$ cat src/rtl/quat_collector.sv
`default_nettype none
// ============================================================================
//  Module   : quat_collector
//  Purpose  : Serial-to-parallel front end for the quaternion Hadamard stage.
//             Collects a0..a3 from a valid/ready beat stream, checks framing,
//             and presents the quaternion in parallel under valid/ready.
//  Revision : 1.0  initial release
// ============================================================================
module quat_collector #(
  parameter int DATA_W = 16,
  parameter int ERR_W  = 8
) (
  input  logic              clk,
  input  logic              rst_n,
  input  logic              in_valid,
  output logic              in_ready,
  input  logic [DATA_W-1:0] in_data,
  input  logic              in_last,
  output logic              out_valid,
  input  logic              out_ready,
  output logic [DATA_W-1:0] out_a0,
  output logic [DATA_W-1:0] out_a1,
  output logic [DATA_W-1:0] out_a2,
  output logic [DATA_W-1:0] out_a3,
  output logic              frame_err,
  output logic [ERR_W-1:0]  err_count
);

  localparam logic [1:0] C_LAST_IDX = 2'd3;

  // Collect register (slot per component) and output register.
  logic [DATA_W-1:0] col_q [4];
  logic [DATA_W-1:0] col_d [4];
  logic [DATA_W-1:0] out_q [4];
  logic [DATA_W-1:0] out_d [4];
  logic [1:0]        idx_q, idx_d;
  logic              collect_full_q, collect_full_d;
  logic              out_valid_q, out_valid_d;
  logic              frame_err_q, frame_err_d;
  logic [ERR_W-1:0]  err_count_q, err_count_d;
  // Holds in_ready low through reset and the first edge after release.
  logic              started_q, started_d;

  logic w_accept;
  logic w_good_last;
  logic w_bad_beat;
  logic w_out_free;
  logic w_move;

  // Beat classification and transfer decisions.
  always_comb begin
    w_accept    = in_valid & in_ready;
    w_good_last = w_accept & in_last & (idx_q == C_LAST_IDX);
    w_bad_beat  = w_accept & (in_last ^ (idx_q == C_LAST_IDX));
    w_out_free  = ~out_valid_q | out_ready;
    // The collect register can only be full while input is stalled, so
    // a good last beat and collect_full never coincide.
    w_move      = (collect_full_q | w_good_last) & w_out_free;
  end

  // Next-state computation for collect/output registers and error tracking.
  always_comb begin
    col_d          = col_q;
    out_d          = out_q;
    idx_d          = idx_q;
    collect_full_d = collect_full_q;
    out_valid_d    = out_valid_q;
    frame_err_d    = 1'b0;
    err_count_d    = err_count_q;
    started_d      = 1'b1;

    if (w_accept) begin
      col_d[idx_q] = in_data;
      if (w_good_last || w_bad_beat) begin
        idx_d = 2'd0;
      end else begin
        idx_d = idx_q + 2'd1;
      end
    end

    if (w_bad_beat) begin
      frame_err_d = 1'b1;
      if (err_count_q != {ERR_W{1'b1}}) begin
        err_count_d = err_count_q + {{(ERR_W-1){1'b0}}, 1'b1};
      end
    end

    if (w_move) begin
      out_valid_d = 1'b1;
      if (collect_full_q) begin
        out_d          = col_q;
        collect_full_d = 1'b0;
      end else begin
        // Fast path: the a3 beat bypasses the collect register.
        out_d[0] = col_q[0];
        out_d[1] = col_q[1];
        out_d[2] = col_q[2];
        out_d[3] = in_data;
      end
    end else begin
      if (w_good_last) begin
        collect_full_d = 1'b1;
      end
      if (out_valid_q && out_ready) begin
        out_valid_d = 1'b0;
      end
    end
  end

  // State registers with asynchronous active-low reset.
  always_ff @(posedge clk or negedge rst_n) begin
    if (!rst_n) begin
      for (int i = 0; i < 4; i++) begin
        col_q[i] <= '0;
        out_q[i] <= '0;
      end
      idx_q          <= 2'd0;
      collect_full_q <= 1'b0;
      out_valid_q    <= 1'b0;
      frame_err_q    <= 1'b0;
      err_count_q    <= '0;
      started_q      <= 1'b0;
    end else begin
      col_q          <= col_d;
      out_q          <= out_d;
      idx_q          <= idx_d;
      collect_full_q <= collect_full_d;
      out_valid_q    <= out_valid_d;
      frame_err_q    <= frame_err_d;
      err_count_q    <= err_count_d;
      started_q      <= started_d;
    end
  end

  // Output mapping.
  always_comb begin
    in_ready  = started_q & ~collect_full_q;
    out_valid = out_valid_q;
    out_a0    = out_q[0];
    out_a1    = out_q[1];
    out_a2    = out_q[2];
    out_a3    = out_q[3];
    frame_err = frame_err_q;
    err_count = err_count_q;
  end

endmodule
`default_nettype wire
$ cat config.mk
export PLATFORM = asap7
export DESIGN_NAME = quat_collector
export DESIGN_NICKNAME = d
export VERILOG_FILES = /design/src/rtl/quat_collector.sv
export SDC_FILE = /design/constraint.sdc
export NUM_CORES = 1
export LEC_CHECK = 0
export ABC_AREA = 1
export BUFFER_PORTS_ARGS = -buffer_cell BUFx2_ASAP7_75t_R
export CELL_PAD_IN_SITES_DETAIL_PLACEMENT = 0
export CELL_PAD_IN_SITES_GLOBAL_PLACEMENT = 2
export CORE_MARGIN = 1
export CORE_UTILIZATION = 41
export CORNER = TC
export DETAILED_ROUTE_END_ITERATION = 8
export PLACE_DENSITY = 0.81
export SETUP_SLACK_MARGIN = 40.0
export SKIP_LAST_GASP = 1
export SYNTH_ARGS = -nofsm -noshare
export SYNTH_HDL_FRONTEND = slang
export SYNTH_SLANG_ARGS = --single-unit
$ cat constraint.sdc
# times in ps, capacitances in fF
create_clock -name clk -period 340 [get_ports clk]
set_clock_uncertainty 20 [all_clocks]
set_input_delay 51 -clock clk [delete_from_list [all_inputs] [get_ports clk]]
set_output_delay 51 -clock clk [all_outputs]
set_load 2 [all_outputs]
$ cat asap7_excerpts/config.mk
# Excerpt of asap7/config.mk
# The design's config.mk overrides what is set with ?=.
export DONT_USE_CELLS          = *x1p*_ASAP7* *xp*_ASAP7*
export DONT_USE_CELLS          += SDF* ICG*
export PLACE_DENSITY ?= 0.60
export MIN_ROUTING_LAYER       ?= M2
export MIN_CLK_ROUTING_LAYER   ?= M4
export MAX_ROUTING_LAYER       ?= M7
$ cat asap7_excerpts/tech.lef
# Excerpt of asap7/lef/asap7_tech_1x_201209.lef
LAYER M1
  TYPE ROUTING ;
  DIRECTION VERTICAL ;
  PITCH 0.036 ;
  WIDTH 0.018 ;
END M1
LAYER M2
  TYPE ROUTING ;
  DIRECTION HORIZONTAL ;
  WIDTH 0.018 ;
  PITCH 0.045 0.036 ;
END M2
LAYER M3
  TYPE ROUTING ;
  DIRECTION VERTICAL ;
  PITCH 0.036 ;
  WIDTH 0.018 ;
END M3
LAYER M4
  TYPE ROUTING ;
  DIRECTION HORIZONTAL ;
  PITCH 0.048 ;
  WIDTH 0.024 ;
END M4
LAYER M5
  TYPE ROUTING ;
  DIRECTION VERTICAL ;
  PITCH 0.048 ;
  WIDTH 0.024 ;
END M5
LAYER M6
  TYPE ROUTING ;
  DIRECTION HORIZONTAL ;
  PITCH 0.064 ;
  WIDTH 0.032 ;
END M6
LAYER M7
  TYPE ROUTING ;
  DIRECTION VERTICAL ;
  PITCH 0.064 ;
  WIDTH 0.032 ;
  TYPE ROUTING ;
  DIRECTION VERTICAL ;
END M7
# Excerpt of asap7/lef/asap7sc7p5t_28_R_1x_220121a.lef
SITE asap7sc7p5t
  CLASS CORE ;
  SIZE 0.054 BY 0.270 ;
END asap7sc7p5t
$ cat asap7_excerpts/setRC.tcl
# Excerpt of asap7/setRC.tcl
# kohm/um and fF/um, for estimates until the routed wires are extracted.
set_layer_rc -layer M2 -resistance 4.62311E-02 -capacitance 1.84542E-01
set_layer_rc -layer M3 -resistance 3.63251E-02 -capacitance 1.53955E-01
set_layer_rc -layer M4 -resistance 2.03083E-02 -capacitance 1.89434E-01
set_layer_rc -layer M5 -resistance 1.93005E-02 -capacitance 1.71593E-01
set_layer_rc -layer M6 -resistance 1.18619E-02 -capacitance 1.76146E-01
set_layer_rc -layer M7 -resistance 1.25311E-02 -capacitance 1.47030E-01
set_wire_rc -signal -resistance 3.23151E-02 -capacitance 1.73323E-01
set_wire_rc -clock -resistance 5.13971E-02 -capacitance 1.44549E-01
$ cat asap7_excerpts/cells.lib
/* An excerpt, not the whole library; the values are those that the flow read. It holds, for a
   selection of cell families, the type with the most total area after synthesis of run 1. Some
   cells of the worst setup path after layout of run 1 are included. Some of that path's arcs have
   their delay table, in full. Units and nominal conditions, the same in each file, are given once.
   Everything else is left out. */
/* asap7/lib/NLDM/asap7sc7p5t_INVBUF_RVT_TT_nldm_220122.lib.gz */
library (asap7sc7p5t_INVBUF_RVT_TT_nldm_211120) {
  delay_model : table_lookup;
  capacitive_load_unit (1,ff);
  leakage_power_unit : "1pW";
  time_unit : "1ps";
  voltage_unit : "1V";
  input_threshold_pct_fall : 50;
  input_threshold_pct_rise : 50;
  nom_temperature : 25;
  nom_voltage : 0.7;
  output_threshold_pct_fall : 50;
  output_threshold_pct_rise : 50;
  slew_lower_threshold_pct_fall : 10;
  slew_lower_threshold_pct_rise : 10;
  slew_upper_threshold_pct_fall : 90;
  slew_upper_threshold_pct_rise : 90;
  operating_conditions (PVT_0P7V_25C) {
    process : 1;
    temperature : 25;
    voltage : 0.7;
  }
  lu_table_template (delay_template_7x7_x1) {
    variable_1 : input_net_transition;
    variable_2 : total_output_net_capacitance;
  }
  cell (INVx2_ASAP7_75t_R) {
    area : 0.05832;
    pin (Y) {
      direction : output;
      function : "!A";
      timing () {
        related_pin : "A";
        timing_sense : negative_unate;
        timing_type : combinational;
        cell_rise (delay_template_7x7_x1) {
          index_1 ("5, 10, 20, 40, 80, 160, 320");
          index_2 ("1.44, 2.88, 5.76, 11.52, 23.04, 46.08, 92.16");
          values ( \
            "6.49347, 9.41474, 15.2047, 26.5584, 49.3146, 94.8683, 185.85", \
            "8.27935, 11.1874, 16.9408, 28.3718, 51.0889, 96.5722, 187.521", \
            "11.0707, 14.8192, 20.7805, 32.1129, 54.7735, 100.292, 191.147", \
            "14.8689, 20.0835, 27.8112, 39.6002, 62.1793, 107.58, 198.812", \
            "20.0249, 27.2426, 38.1003, 53.869, 77.4781, 122.866, 213.88", \
            "27.0267, 36.9854, 52.263, 74.0819, 105.708, 153.744, 243.782", \
            "36.7686, 50.5268, 71.2707, 101.886, 145.512, 209.626, 305.512" \
          );
        }
      }
    }
    pin (A) {
      direction : input;
      capacitance : 1.19281;
    }
  }
}
/* asap7/lib/NLDM/asap7sc7p5t_OA_RVT_TT_nldm_211120.lib.gz */
library (asap7sc7p5t_OA_RVT_TT_nldm_211120) {
  cell (OAI21x1_ASAP7_75t_R) {
    area : 0.11664;
    leakage_power () {
      value : 140.085;
    }
    pin (Y) {
      direction : output;
      function : "(!A1 * !A2) + (!B)";
    }
    pin (A1) {
      direction : input;
      capacitance : 1.1124;
    }
    pin (A2) {
      direction : input;
      capacitance : 0.952497;
    }
    pin (B) {
      direction : input;
      capacitance : 1.25069;
    }
  }
}
/* asap7/lib/NLDM/asap7sc7p5t_SEQ_RVT_TT_nldm_220123.lib */
library (asap7sc7p5t_SEQ_RVT_TT_nldm_220123) {
  lu_table_template (delay_template_7x7) {
    variable_1 : input_net_transition;
    variable_2 : total_output_net_capacitance;
  }
  cell (DFFASRHQNx1_ASAP7_75t_R) {
    area : 0.37908;
    leakage_power () {
      value : 288.555;
    }
    pin (QN) {
      direction : output;
      function : "IQN";
      timing () {
        related_pin : "CLK";
        timing_sense : non_unate;
        timing_type : rising_edge;
        cell_fall (delay_template_7x7) {
          index_1 ("5, 10, 20, 40, 80, 160, 320");
          index_2 ("0.72, 1.44, 2.88, 5.76, 11.52, 23.04, 46.08");
          values ( \
            "52.3163, 58.133, 67.2161, 80.6453, 102.26, 141.037, 216.121", \
            "54.0278, 59.8579, 68.9454, 82.3745, 103.994, 142.767, 217.848", \
            "57.3852, 63.2169, 72.3062, 85.7377, 107.359, 146.133, 221.215", \
            "63.0432, 68.8819, 77.9739, 91.4094, 113.046, 151.79, 226.828", \
            "71.2421, 77.1001, 86.1947, 99.6339, 121.274, 160.028, 235.072", \
            "82.509, 88.3227, 97.4044, 110.844, 132.466, 171.227, 246.26", \
            "97.6352, 103.419, 112.47, 125.896, 147.549, 186.348, 261.403" \
          );
        }
      }
    }
    pin (CLK) {
      direction : input;
      capacitance : 0.462899;
    }
    pin (D) {
      direction : input;
      capacitance : 0.561679;
    }
    pin (RESETN) {
      direction : input;
      capacitance : 0.73979;
    }
    pin (SETN) {
      direction : input;
      capacitance : 1.07945;
    }
    ff (IQN,IQNN) {
      clear : "!SETN";
      clocked_on : "CLK";
      next_state : "!D";
      preset : "!RESETN";
    }
  }
}
/* asap7/lib/NLDM/asap7sc7p5t_SIMPLE_RVT_TT_nldm_211120.lib.gz */
library (asap7sc7p5t_SIMPLE_RVT_TT_nldm_211120) {
  cell (NAND3x1_ASAP7_75t_R) {
    area : 0.16038;
    leakage_power () {
      value : 116.986;
    }
    pin (Y) {
      direction : output;
      function : "(!A) + (!B) + (!C)";
    }
    pin (A) {
      direction : input;
      capacitance : 1.29358;
    }
    pin (B) {
      direction : input;
      capacitance : 1.26033;
    }
    pin (C) {
      direction : input;
      capacitance : 1.208;
    }
  }
}
== Use of the excerpt's cells after synthesis of run 1 ==
Instances and area
  DFFASRHQNx1: number 142, area 53.829 sq um
  NAND3x1: number 64, area 10.264 sq um
  OAI21x1: number 75, area 8.748 sq um
  INVx2: number 2, area 0.117 sq um
  other types (22): number 397, area 31.828 sq um
  total: number 680, area 104.786 sq um

== Cell delays on the worst setup path of the routed design of run 1 ==
With extracted wires. A load is pins plus wire; the timer also models wire resistance, so a delay can differ from the table's value at that load.
Launch
  path type: flip-flop to output port
  clock arrival at the launching flip-flop: 82.8 ps
Arcs
  DFFASRHQNx1: timing arc CLK to QN, transitions rise to fall, wire delay to the input 0.0 ps, input transition 15.1 ps, output load 4.58 fF, arc delay 78.3 ps, output arrival 161.0 ps
  INVx2: timing arc A to Y, transitions fall to rise, wire delay to the input 0.5 ps, input transition 52.0 ps, output load 3.52 fF, arc delay 24.0 ps, output arrival 185.6 ps
  NOR2x2: timing arc B to Y, transitions rise to fall, wire delay to the input 0.2 ps, input transition 28.6 ps, output load 2.40 fF, arc delay 15.6 ps, output arrival 201.4 ps
  BUFx6f: timing arc A to Y, transitions fall to fall, wire delay to the input 0.5 ps, input transition 21.1 ps, output load 2.37 fF, arc delay 21.1 ps, output arrival 223.1 ps
At the end point
  arrival time: 223.4 ps
  data required time: 269.0 ps
  slack: 45.6 ps

==> results of run 1 <==
-- repair_timing --
| action | in CTS | in global routing |
|---|---|---|
| setup endpoints to repair | 41 | 66 |
| pin swaps | 0 | 1 |
| hold buffers | 46 | 5 |
| hold endpoints to repair | 122 | 11 |
| gates resized for setup | 0 | 7 |
| setup buffers | 3 | 7 |
-- per-layer routing --
layer	up-vias	wire (um)	global-route usage [%]
M1	2539	-	-
M2	3849	790	18.8
M3	361	1120	17.6
M4	67	184	2.19
M5	0	58	2.10
M6	0	0	0
M7	-	0	0
-- worst paths after layout --
check                               start  slack [ps]  cells after the start          to
max in group asynchronous           rst_n         154                      6  out_a3[12]
setup reg to reg                out_valid          52                      5   out_a2[6]
min in group asynchronous           rst_n          18                      5  out_a3[13]
setup / recovery           collect_full_q          46                      3    in_ready
hold / removal                  out_ready           7                      4   out_valid
hold reg to reg                 out_a1[6]          36                      1   out_a1[6]
-- sequential cells by signal (all words and copies together), names as in the netlist --
name	count
col_q	64
collect_full_q	1
err_count	8
frame_err	1
idx_q	2
out_a0	16
out_a1	16
out_a2	16
out_a3	16
out_valid	1
started_q	1
-- layout make-up --
class | count | area (sq um) | share of cell area [%]
multi-input combinational | 366 | 40.6 | 31.5
sequential | 142 | 53.8 | 41.8
tap | 116 | 3.38 | 2.63
inverter | 131 | 5.79 | 4.50
clock buffer | 22 | 4.23 | 3.29
tie | 143 | 6.25 | 4.86
timing repair buffer | 172 | 14.0 | 10.8
clock inverter | 8 | 0.671 | 0.521
-- metrics by stage --
| stage | hold slack (ps) | instances | setup slack [ps] |
|---|---|---|---|
| 2_1_floorplan | 9.84 | 822 | 60.1 |
| 3_3_place_gp | 36.6 | 1009 | 40.0 |
| 3_5_place_dp | 37.0 | 1009 | 35.2 |
| 4_1_cts | 0.253 | 1088 | 39.4 |
| 5_1_grt | 2.62 | 1100 | 34.3 |
| 6_report | 7.05 | 1100 | 45.6 |
-- worst max-delay path, stage by stage (launching register included) --
cell and delay, ps:
DFFASRHQNx1 78, INVx2 24, NOR2x2 16, BUFx6f 21
-- logic make-up after synthesis --
logic type	after synthesis
other	1
flip-flops	142
buffers and inverters	171
XOR/XNOR	5
AO/OA/AOI/OAI	148
AND/OR/NAND/NOR	213
-- power by group through the flow --
stage	Combinational (mW)	Sequential (mW)	Clock, mW
global placement	0.668	0.993	0
detailed placement	0.675	0.996	0
finish	0.699	0.980	0.461
global route	0.742	0.996	0.483
floorplan	0.499	0.965	0
CTS	0.693	0.984	0.466
-- placed cells by master (no fill, tap or decap), drive strengths merged --
master and count:
AND2 4, AND3 3, AO21 67, AOI21 5, BUF 194, DFFASRHQN 142, INV 139, NAND2 57
NAND3 65, NOR2 77, NOR3 5, OAI21 75, OAI22 1, OR2 1, OR3 1, TIEHI 143
XOR2 5
==> summary.txt, run 1 <==
Yosys cell types = 26
PortBufs = 95
switching share of power = 34.6%
power density over the cells = 16600 mW/mm^2
IO Count = 96
drt drc = 0
crit path kind = reg -> out
ant diodes = 0
Finished Core Util = 51.6%
Overall Global Routing Usage = 8.33%
Max Slew Vio Count = 0
sequential share of power = 45.8%
drt wl/cell = 1.96 um
Leak = 84.1 nW
Commonest cells post-synth = 142 x DFFASRHQNx1, 129 x INVx1, 75 x NOR2x1, 75 x OAI21x1, 67 x AO21x1
Cells after Synth = 680
H-tree depth = 4
row cnt = 58
Worst Path Arrival = 223 ps
DR vias = 6816
global-route wire length before repair = 3.39 mm
Final Hold Viols = 0
gpl congestion = 0.528
max_slew headroom = 34.6%
YS warnings = 1
Yosys top cell area share = 51.4%
largest cells by area after synthesis = DFFASRHQNx1 51%, NAND3x1 9.8%, OAI21x1 8.3%, NOR2x1 6.3%, AO21x1 5.6%
post-synthesis simple-gate area fraction = 23.0%
Seq/Total Area, Yosys = 51.4%
synthesized-area fraction occupied by adder cells = 0%
Area growth, synth to finish = 22.8%
post-synthesis xor/xnor area fraction = 0.765%
setup violators final = 0
Worst-Skew Late Latency = 83 ps
vias per std cell = 6.20
vias in the first global route = 6355
status = finished, final reports clean
CP max FO = 3
Tot Pwr = 2.14 mW
Max clock buf depth = 2
maximum vdd ir drop = 6.37 mV
CTS Buf Count = 17
syn avg cell area = 0.154 sq um
clock share of power = 21.5%
RSZ-0062 raised after global routing = true
die footprint = 323 sq um
die width = 18.0 um
most numerous cell in the Yosys netlist = DFFASRHQNx1
worst min path class = in -> reg
number of clock sinks = 142
crit share post-route = 86.6%
CTS tree = done
post-synthesis compound-gate area fraction = 14.6%
Max Cap Violations = 0
startpoint types = flip-flop
Worst setup EP type = output pin
largest family of logic cells by synthesized area = simple AND/OR/NAND/NOR gates
layout cell share with drive strength beyond 1 = 22.7%
HPWL after DPL = 1.42 mm
Clock transition at path regs = 15 ps
DP Area = 119 sq um
Seq cells post-synth = 142
area leader, netlist = DFFASRHQNx1
Initial Utilization = 42.0%
CTS Root Cell = BUFx4
Die H = 18.0 um
Slew @ Worst Pin = 209 ps
min cycle time layout = 294 ps
Comb pwr share = 32.7%
Post-Route WL = 2.16 mm
global route overflow = 0
Core Region = 249 sq um
post-layout net count = 994
# fillers = 1334
largest net degree at the start of global routing = 67
net switching power = 0.740 mW
Synth Flop Type = DFFASRHQNx1
Design Area, Final = 129 sq um
mapped cell area = 105 sq um
Pre-antenna DRT Iters = 3
asr flop ratio synth = 100%
WP data required = 269 ps
ANT nets after route = 0
f_max = 3400 MHz
Cell Int Power = 1.40 mW
Post-Route Setup TNS = 0 ps
drt first-iter violations = 161
Power figures use the tool's default switching activity.
==> inputs of run 2 (changes only) <==
--- a/config.mk
+++ b/config.mk
@@ -9,7 +9,8 @@
 export BUFFER_PORTS_ARGS = -buffer_cell BUFx2_ASAP7_75t_R
 export CELL_PAD_IN_SITES_DETAIL_PLACEMENT = 0
 export CELL_PAD_IN_SITES_GLOBAL_PLACEMENT = 2
-export CORE_MARGIN = 1
+export CORE_ASPECT_RATIO = 1.5
+export CORE_MARGIN = 0.5
 export CORE_UTILIZATION = 41
 export CORNER = TC
 export DETAILED_ROUTE_END_ITERATION = 8
==> run 2 against run 1 <==
  * Core utilization shrank 0.46 points
  * Die area is 11% lower
  * Flip-flop and latch count unchanged
  * Largest cell class unchanged
  * Sequential share of layout area barely moved
  * Via count is 1.5% lower
  * Critical path depth up 2
  * Critical path type is now reg -> reg
  * Maximum frequency decreased by 1.0%
  * Clock-buffer cell count grew 4
  * Critical endpoint is now out_a3[9]
==> summary.txt, run 2 (synthesis results as in run 1) <==
commonest non-fill, non-tap cell in the layout = TIEHIx1
row cnt = 72 (+24%)
# fillers = 1329 (-0.37%)
Worst Setup SP = collect_full_q
ant diodes = 0 (unchanged)
Design Area, Final = 129 sq um (about the same)
largest net degree at the start of global routing = 67 (unchanged)
PortBufs = 95 (unchanged)
cell count along the critical path = 5 (+2)
Clock transition at path regs = 16 ps (about the same)
placed cell count = 1037 (+2.8%)
Die H = 20.6 um (+14%)
CP max FO = 33 (+30)
die width = 14.1 um (-22%)
Max clock buf depth = 2 (unchanged)
worst min path class = in -> async
drt wl/cell = 1.90 um (-3.2%)
Worst-Skew Late Latency = 86 ps (+3 ps)
Slew @ Worst Pin = 200 ps (-9.78 ps)
WP data required = 382 ps (+113 ps)
f_max = 3360 MHz (-1.0%)
Pre-antenna DRT Iters = 4 (+1)
drt first-iter violations = 159 (-1.2%)
Post-Route Setup TNS = 0 ps (unchanged)
power density over the cells = 16900 mW/mm^2 (+1.4%)
Top Layer Used = M5
vias in the first global route = 6577 (+3.5%)
crit path kind = reg -> reg
DR vias = 6717 (-1.5%)
delay of the slowest cell on the worst path = 82 ps (+4 ps)
Overall Global Routing Usage = 9.41% (+1.1 points)
crit share post-route = 87.5% (+0.90 points)
Worst setup EP type = flip-flop
Post-Route WL = 2.13 mm (-1.4%)
Worst Path Arrival = 339 ps (+116 ps)
global route overflow = 0 (unchanged)
max_slew headroom = 37.6% (+3.1 points)
R2R Setup Slk = 43 ps (-10 ps)
DP Area = 119 sq um (+0.49%)
Biggest register = col_q
min cycle time layout = 297 ps (+3.05 ps)
post-layout net count = 984 (-1.0%)
critical path's top delay family = flip-flops
CTS tree = done
H-tree depth = 4 (unchanged)
M4 WL = 132 um (-28%)
RSZ-0062 raised after global routing = true
most frequent cells in the layout = 143 x TIEHIx1, 142 x DFFASRHQNx1, 137 x BUFx2, 128 x INVx1
maximum vdd ir drop = 4.41 mV (-31%)
pre-CTS setup slack = 21.6 ps (-13.6 ps)
Critical Path Sink = out_a3[9]
Post-Layout Cell Count = 1120 (+1.8%)
Core Region = 252 sq um (+0.99%)
Leak = 83.4 nW (-0.89%)
status = finished, final reports clean
global-route wire length before repair = 3.38 mm (-0.24%)
Final Hold Viols = 0 (unchanged)
vias per std cell = 6.00 (-3.2%)
number of clock sinks = 142 (unchanged)
setup violators final = 0 (unchanged)
Hold WS = 4.55 ps (-2.50 ps)
max reg flops = 64 (unchanged)
drt drc = 0 (unchanged)
reg2reg start = collect_full_q
CTS Root Cell = BUFx4
gpl congestion = 0.544 (+2.9%)
Max Cap Violations = 0 (unchanged)
M2 wire length = 753 um (-4.7%)
die footprint = 289 sq um (-11%)
CP Cell Sequence = NAND3x2, OAI21x1, AND2x4, BUFx6f, OAI21x1
IO Count = 96 (unchanged)
Crit-path slowest cell = DFFASRHQNx1
Max Slew Vio Count = 0 (unchanged)
Initial Utilization = 41.6% (-0.41 points)
cells on worst reg2reg path = 5 (unchanged)
WL M3 = 1.20 mm (+6.4%)
CTS Buf Count = 17 (unchanged)
startpoint types = flip-flop
Area growth, synth to finish = 22.9% (about the same)
ANT nets after route = 0 (unchanged)
layout cell share with drive strength beyond 1 = 21.8% (-0.84 points)
HPWL after DPL = 1.41 mm (-0.67%)
Worst path most repeated cell = OAI21x1
r2r endpoint = out_a3[9]
WP buf/inv = 1 (-1)
worst setup slack after layout = 42.6 ps (-3.05 ps)
## run 2: worst min path at each step
stage,to,slack [ps],cells past startpoint
after floorplan,col_q[0],10,0
after global placement,out_a0[7],37,1
after detailed placement,out_a1[4],37,1
after CTS,col_q[23],1,3
after global routing,col_q[30],3,4
final,col_q[46],5,4
## run 2: timing repair
action / CTS / global route
gates cloned: 0 / 0
pin swaps: 0 / 2
hold buffers: 42 / 1
setup endpoints to repair: 56 / 52
endpoints found under the hold margin: 113 / 1
setup buffers: 3 / 5
gates resized for setup: 2 / 4
## run 2: cell type report
type	instances	area, sq um	share of cell area (%)
Multi-Input combinational cell	366	40.3	31.3
Tap cell	144	4.20	3.26
Timing Repair Buffer	162	12.9	10.0
Tie cell	143	6.25	4.86
Inverter	131	5.79	4.49
Sequential cell	142	53.8	41.8
Clock inverter	6	0.481	0.374
Clock buffer	26	5.02	3.89
## run 2: routing by layer
layer,vias up,track usage [%]
M7,-,0
M6,0,0
M5,0,2.33
M4,70,2.26
M3,306,21.2
M2,3817,19.9
M1,2524,-
## run 2: tightest hold or removal path: cells and delay by family
kind | cells | cell delay, ps
buffers and inverters | 4 | 87
## run 2: through the flow
| step | util [%] | power (mW) |
|---|---|---|
| floorplan | - | 1.46 |
| global placement | 47.3 | 1.66 |
| detailed placement | 47.3 | 1.67 |
| CTS | 50.9 | 2.18 |
| global route | 51.1 | 2.25 |
| finish | 51.1 | 2.17 |
## run 2: power by group
group | leakage, nW | internal, mW | switching, mW
clock | 7.96 | 0.309 | 0.196
sequential | 24.5 | 0.804 | 0.174
combinational | 50.9 | 0.324 | 0.366
total | 83.4 | 1.44 | 0.735
==> inputs of run 3 (changes only) <==
--- a/config.mk
+++ b/config.mk
@@ -14,7 +14,7 @@
 export CORE_UTILIZATION = 41
 export CORNER = TC
 export DETAILED_ROUTE_END_ITERATION = 8
-export PLACE_DENSITY = 0.81
+export PLACE_DENSITY_LB_ADDON = 0.08
 export SETUP_SLACK_MARGIN = 40.0
 export SKIP_LAST_GASP = 1
 export SYNTH_ARGS = -nofsm -noshare
==> run 3 against run 2 <==
  * Via count decreased by 0.36%
  * Wire length is 1.5% higher
  * Combinational power barely moved
  * Die area did not move
  * Setup slack improved by 12 ps
  * Global-route usage increased by 0.16 points
  * Clock power fell by 4%
  * Worst hold slack improved by 1.3 ps
  * Clock-buffer cell count grew 2
  * Core utilization about the same
  * Non-clock buffer count is 1 higher
  * Sequential power about the same
==> summary.txt, run 3 (synthesis results as in run 1) <==
setup violators final = 0 (unchanged)
Worst-Skew Late Latency = 84 ps (-2 ps)
CTS Buf Count = 17 (unchanged)
most frequent cells in the layout = 143 x TIEHIx1, 142 x BUFx2, 142 x DFFASRHQNx1, 128 x INVx1
reg2reg start = collect_full_q
Crit-path slowest cell = DFFASRHQNx1
CP Cell Sequence = BUFx6f, NAND3x2, OAI21x1, AND2x2, BUFx6f, OAI21x1
drt wl/cell = 1.93 um (+1.5%)
status = finished, final reports clean
row cnt = 72 (unchanged)
M2 Usage GRT = 21.4% (+1.5 points)
commonest non-fill, non-tap cell in the layout = TIEHIx1
WP data required = 383 ps (about the same)
vias in the first global route = 6372 (-3.1%)
pre-CTS setup slack = 39.6 ps (+18.0 ps)
H-tree depth = 4 (unchanged)
R2R Setup Slk = 55 ps (+12 ps)
Die H = 20.6 um (unchanged)
M4 Track Usage GR = 2.43% (+0.17 points)
RSZ-0062 raised after global routing = false
delay of the slowest cell on the worst path = 69 ps (-13 ps)
Worst Path Arrival = 328 ps (-11 ps)
global route overflow = 0 (unchanged)
Post-Layout Cell Count = 1120 (unchanged)
startpoint types = flip-flop
drt drc = 0 (unchanged)
power density over the cells = 16700 mW/mm^2 (-0.79%)
Slew @ Worst Pin = 223 ps (+23.2 ps)
crit path kind = reg -> reg
min cycle time layout = 285 ps (-12.1 ps)
Leak = 83.8 nW (+0.54%)
Area growth, synth to finish = 23.0% (about the same)
Hold WS = 5.83 ps (+1.28 ps)
max reg flops = 64 (unchanged)
GR Util M3 = 20.4% (-0.78 points)
Max Cap Violations = 0 (unchanged)
IO Count = 96 (unchanged)
die footprint = 289 sq um (unchanged)
Biggest register = col_q
Design Area, Final = 129 sq um (about the same)
worst setup slack after layout = 54.6 ps (+12.1 ps)
Final Hold Viols = 0 (unchanged)
max_slew headroom = 30.4% (-7.2 points)
PortBufs = 95 (unchanged)
crit share post-route = 83.9% (-3.6 points)
Initial Utilization = 41.6% (unchanged)
CTS tree = done
Pre-antenna DRT Iters = 3 (-1)
WHS Endpoint = collect_full_q
layout cell share with drive strength beyond 1 = 21.9% (+0.10 points)
drt first-iter violations = 136 (-14%)
Core Region = 252 sq um (unchanged)
Max Slew Vio Count = 0 (unchanged)
post-layout net count = 985 (+0.10%)
gpl congestion = 0.537 (-1.3%)
worst min path class = in -> reg
die width = 14.1 um (unchanged)
Worst setup EP type = flip-flop
DP Area = 119 sq um (+0.17%)
ANT nets after route = 0 (unchanged)
maximum vdd ir drop = 4.33 mV (-1.9%)
global-route wire length before repair = 3.39 mm (+0.21%)
Max clock buf depth = 2 (unchanged)
vias per std cell = 5.98 (-0.36%)
placed cell count = 1038 (+0.096%)
Overall Global Routing Usage = 9.57% (+0.16 points)
number of clock sinks = 142 (unchanged)
CTS Root Cell = BUFx4
Post-Route WL = 2.16 mm (+1.5%)
f_max = 3500 MHz (+4.2%)
Hold Path Stages = 4
Hold Startpoint = out_ready
Clock transition at path regs = 15 ps (about the same)
HPWL after DPL = 1.44 mm (+2.3%)
ant diodes = 0 (unchanged)
largest net degree at the start of global routing = 49 (-27%)
# fillers = 1415 (+6.5%)
Post-Route Setup TNS = 0 ps (unchanged)
DR vias = 6693 (-0.36%)
cells on worst reg2reg path = 6 (+1)
r2r endpoint = out_a2[2]
CP max FO = 23 (-30%)
Most Crowded Layer GR = M2
[run 3: worst max path at each step]
| stage | from | to | slack, ps | cells after the start |
|---|---|---|---|---|
| 2_1_floorplan | started_q | out_a0[0] | 60 | 7 |
| 3_3_place_gp | started_q | out_a2[6] | 41 | 6 |
| 3_5_place_dp | started_q | out_a2[4] | 40 | 6 |
| 4_1_cts | err_count[0] | err_count[6] | 41 | 6 |
| 5_1_grt | err_count[0] | err_count[0] | 45 | 2 |
| 6_report | collect_full_q | out_a2[2] | 55 | 6 |
[run 3: timing repair]
| action | 4_1_cts | 5_1_grt |
|---|---|---|
| resized for setup | 0 | 6 |
| hold buffers | 36 | 8 |
| endpoints found under the hold margin | 117 | 23 |
| endpoints found under the setup margin | 1 | 62 |
| setup buffers | 1 | 6 |
[run 3: layer usage]
layer  part of all wire, %  wire, um
M2                      38       812
M3                      53      1150
M4                     6.2       133
M5                     2.7        58
M6                       0         0
M7                       0         0
[run 3: critical path: cells and delay by family, from the launching register on]
kind	cells	cell delay (ps)
DFF	1	69
and+or+nand+nor	2	60
buffers and inverters	2	60
AOI/OAI and AO/OA	2	44
[run 3: cell type report]
type                    count  area, sq um  area share (%)
multi-input cells         366         40.3            31.3
clock buffers              28         5.00            3.88
tie cells                 143         6.25            4.85
flip-flops and latches    142         53.8            41.8
clock inverters             3        0.219           0.170
repair buffers            163         13.3            10.3
well taps                 144         4.20            3.26
inverters                 131         5.79            4.49
[run 3: metrics by stage]
stage               power [mW]  util (%)
floorplan                 1.46         -
global placement          1.66      47.4
detailed placement        1.67      47.4
CTS                       2.16      50.6
global route              2.24      51.1
finish                    2.16      51.1
[run 3: report_power, final]
part / switching, mW / total [mW] / internal (mW) / leakage [nW]
clock network: 0.188 / 0.486 / 0.298 / 7.48
logic: 0.364 / 0.690 / 0.326 / 51.9
registers: 0.175 / 0.980 / 0.805 / 24.5
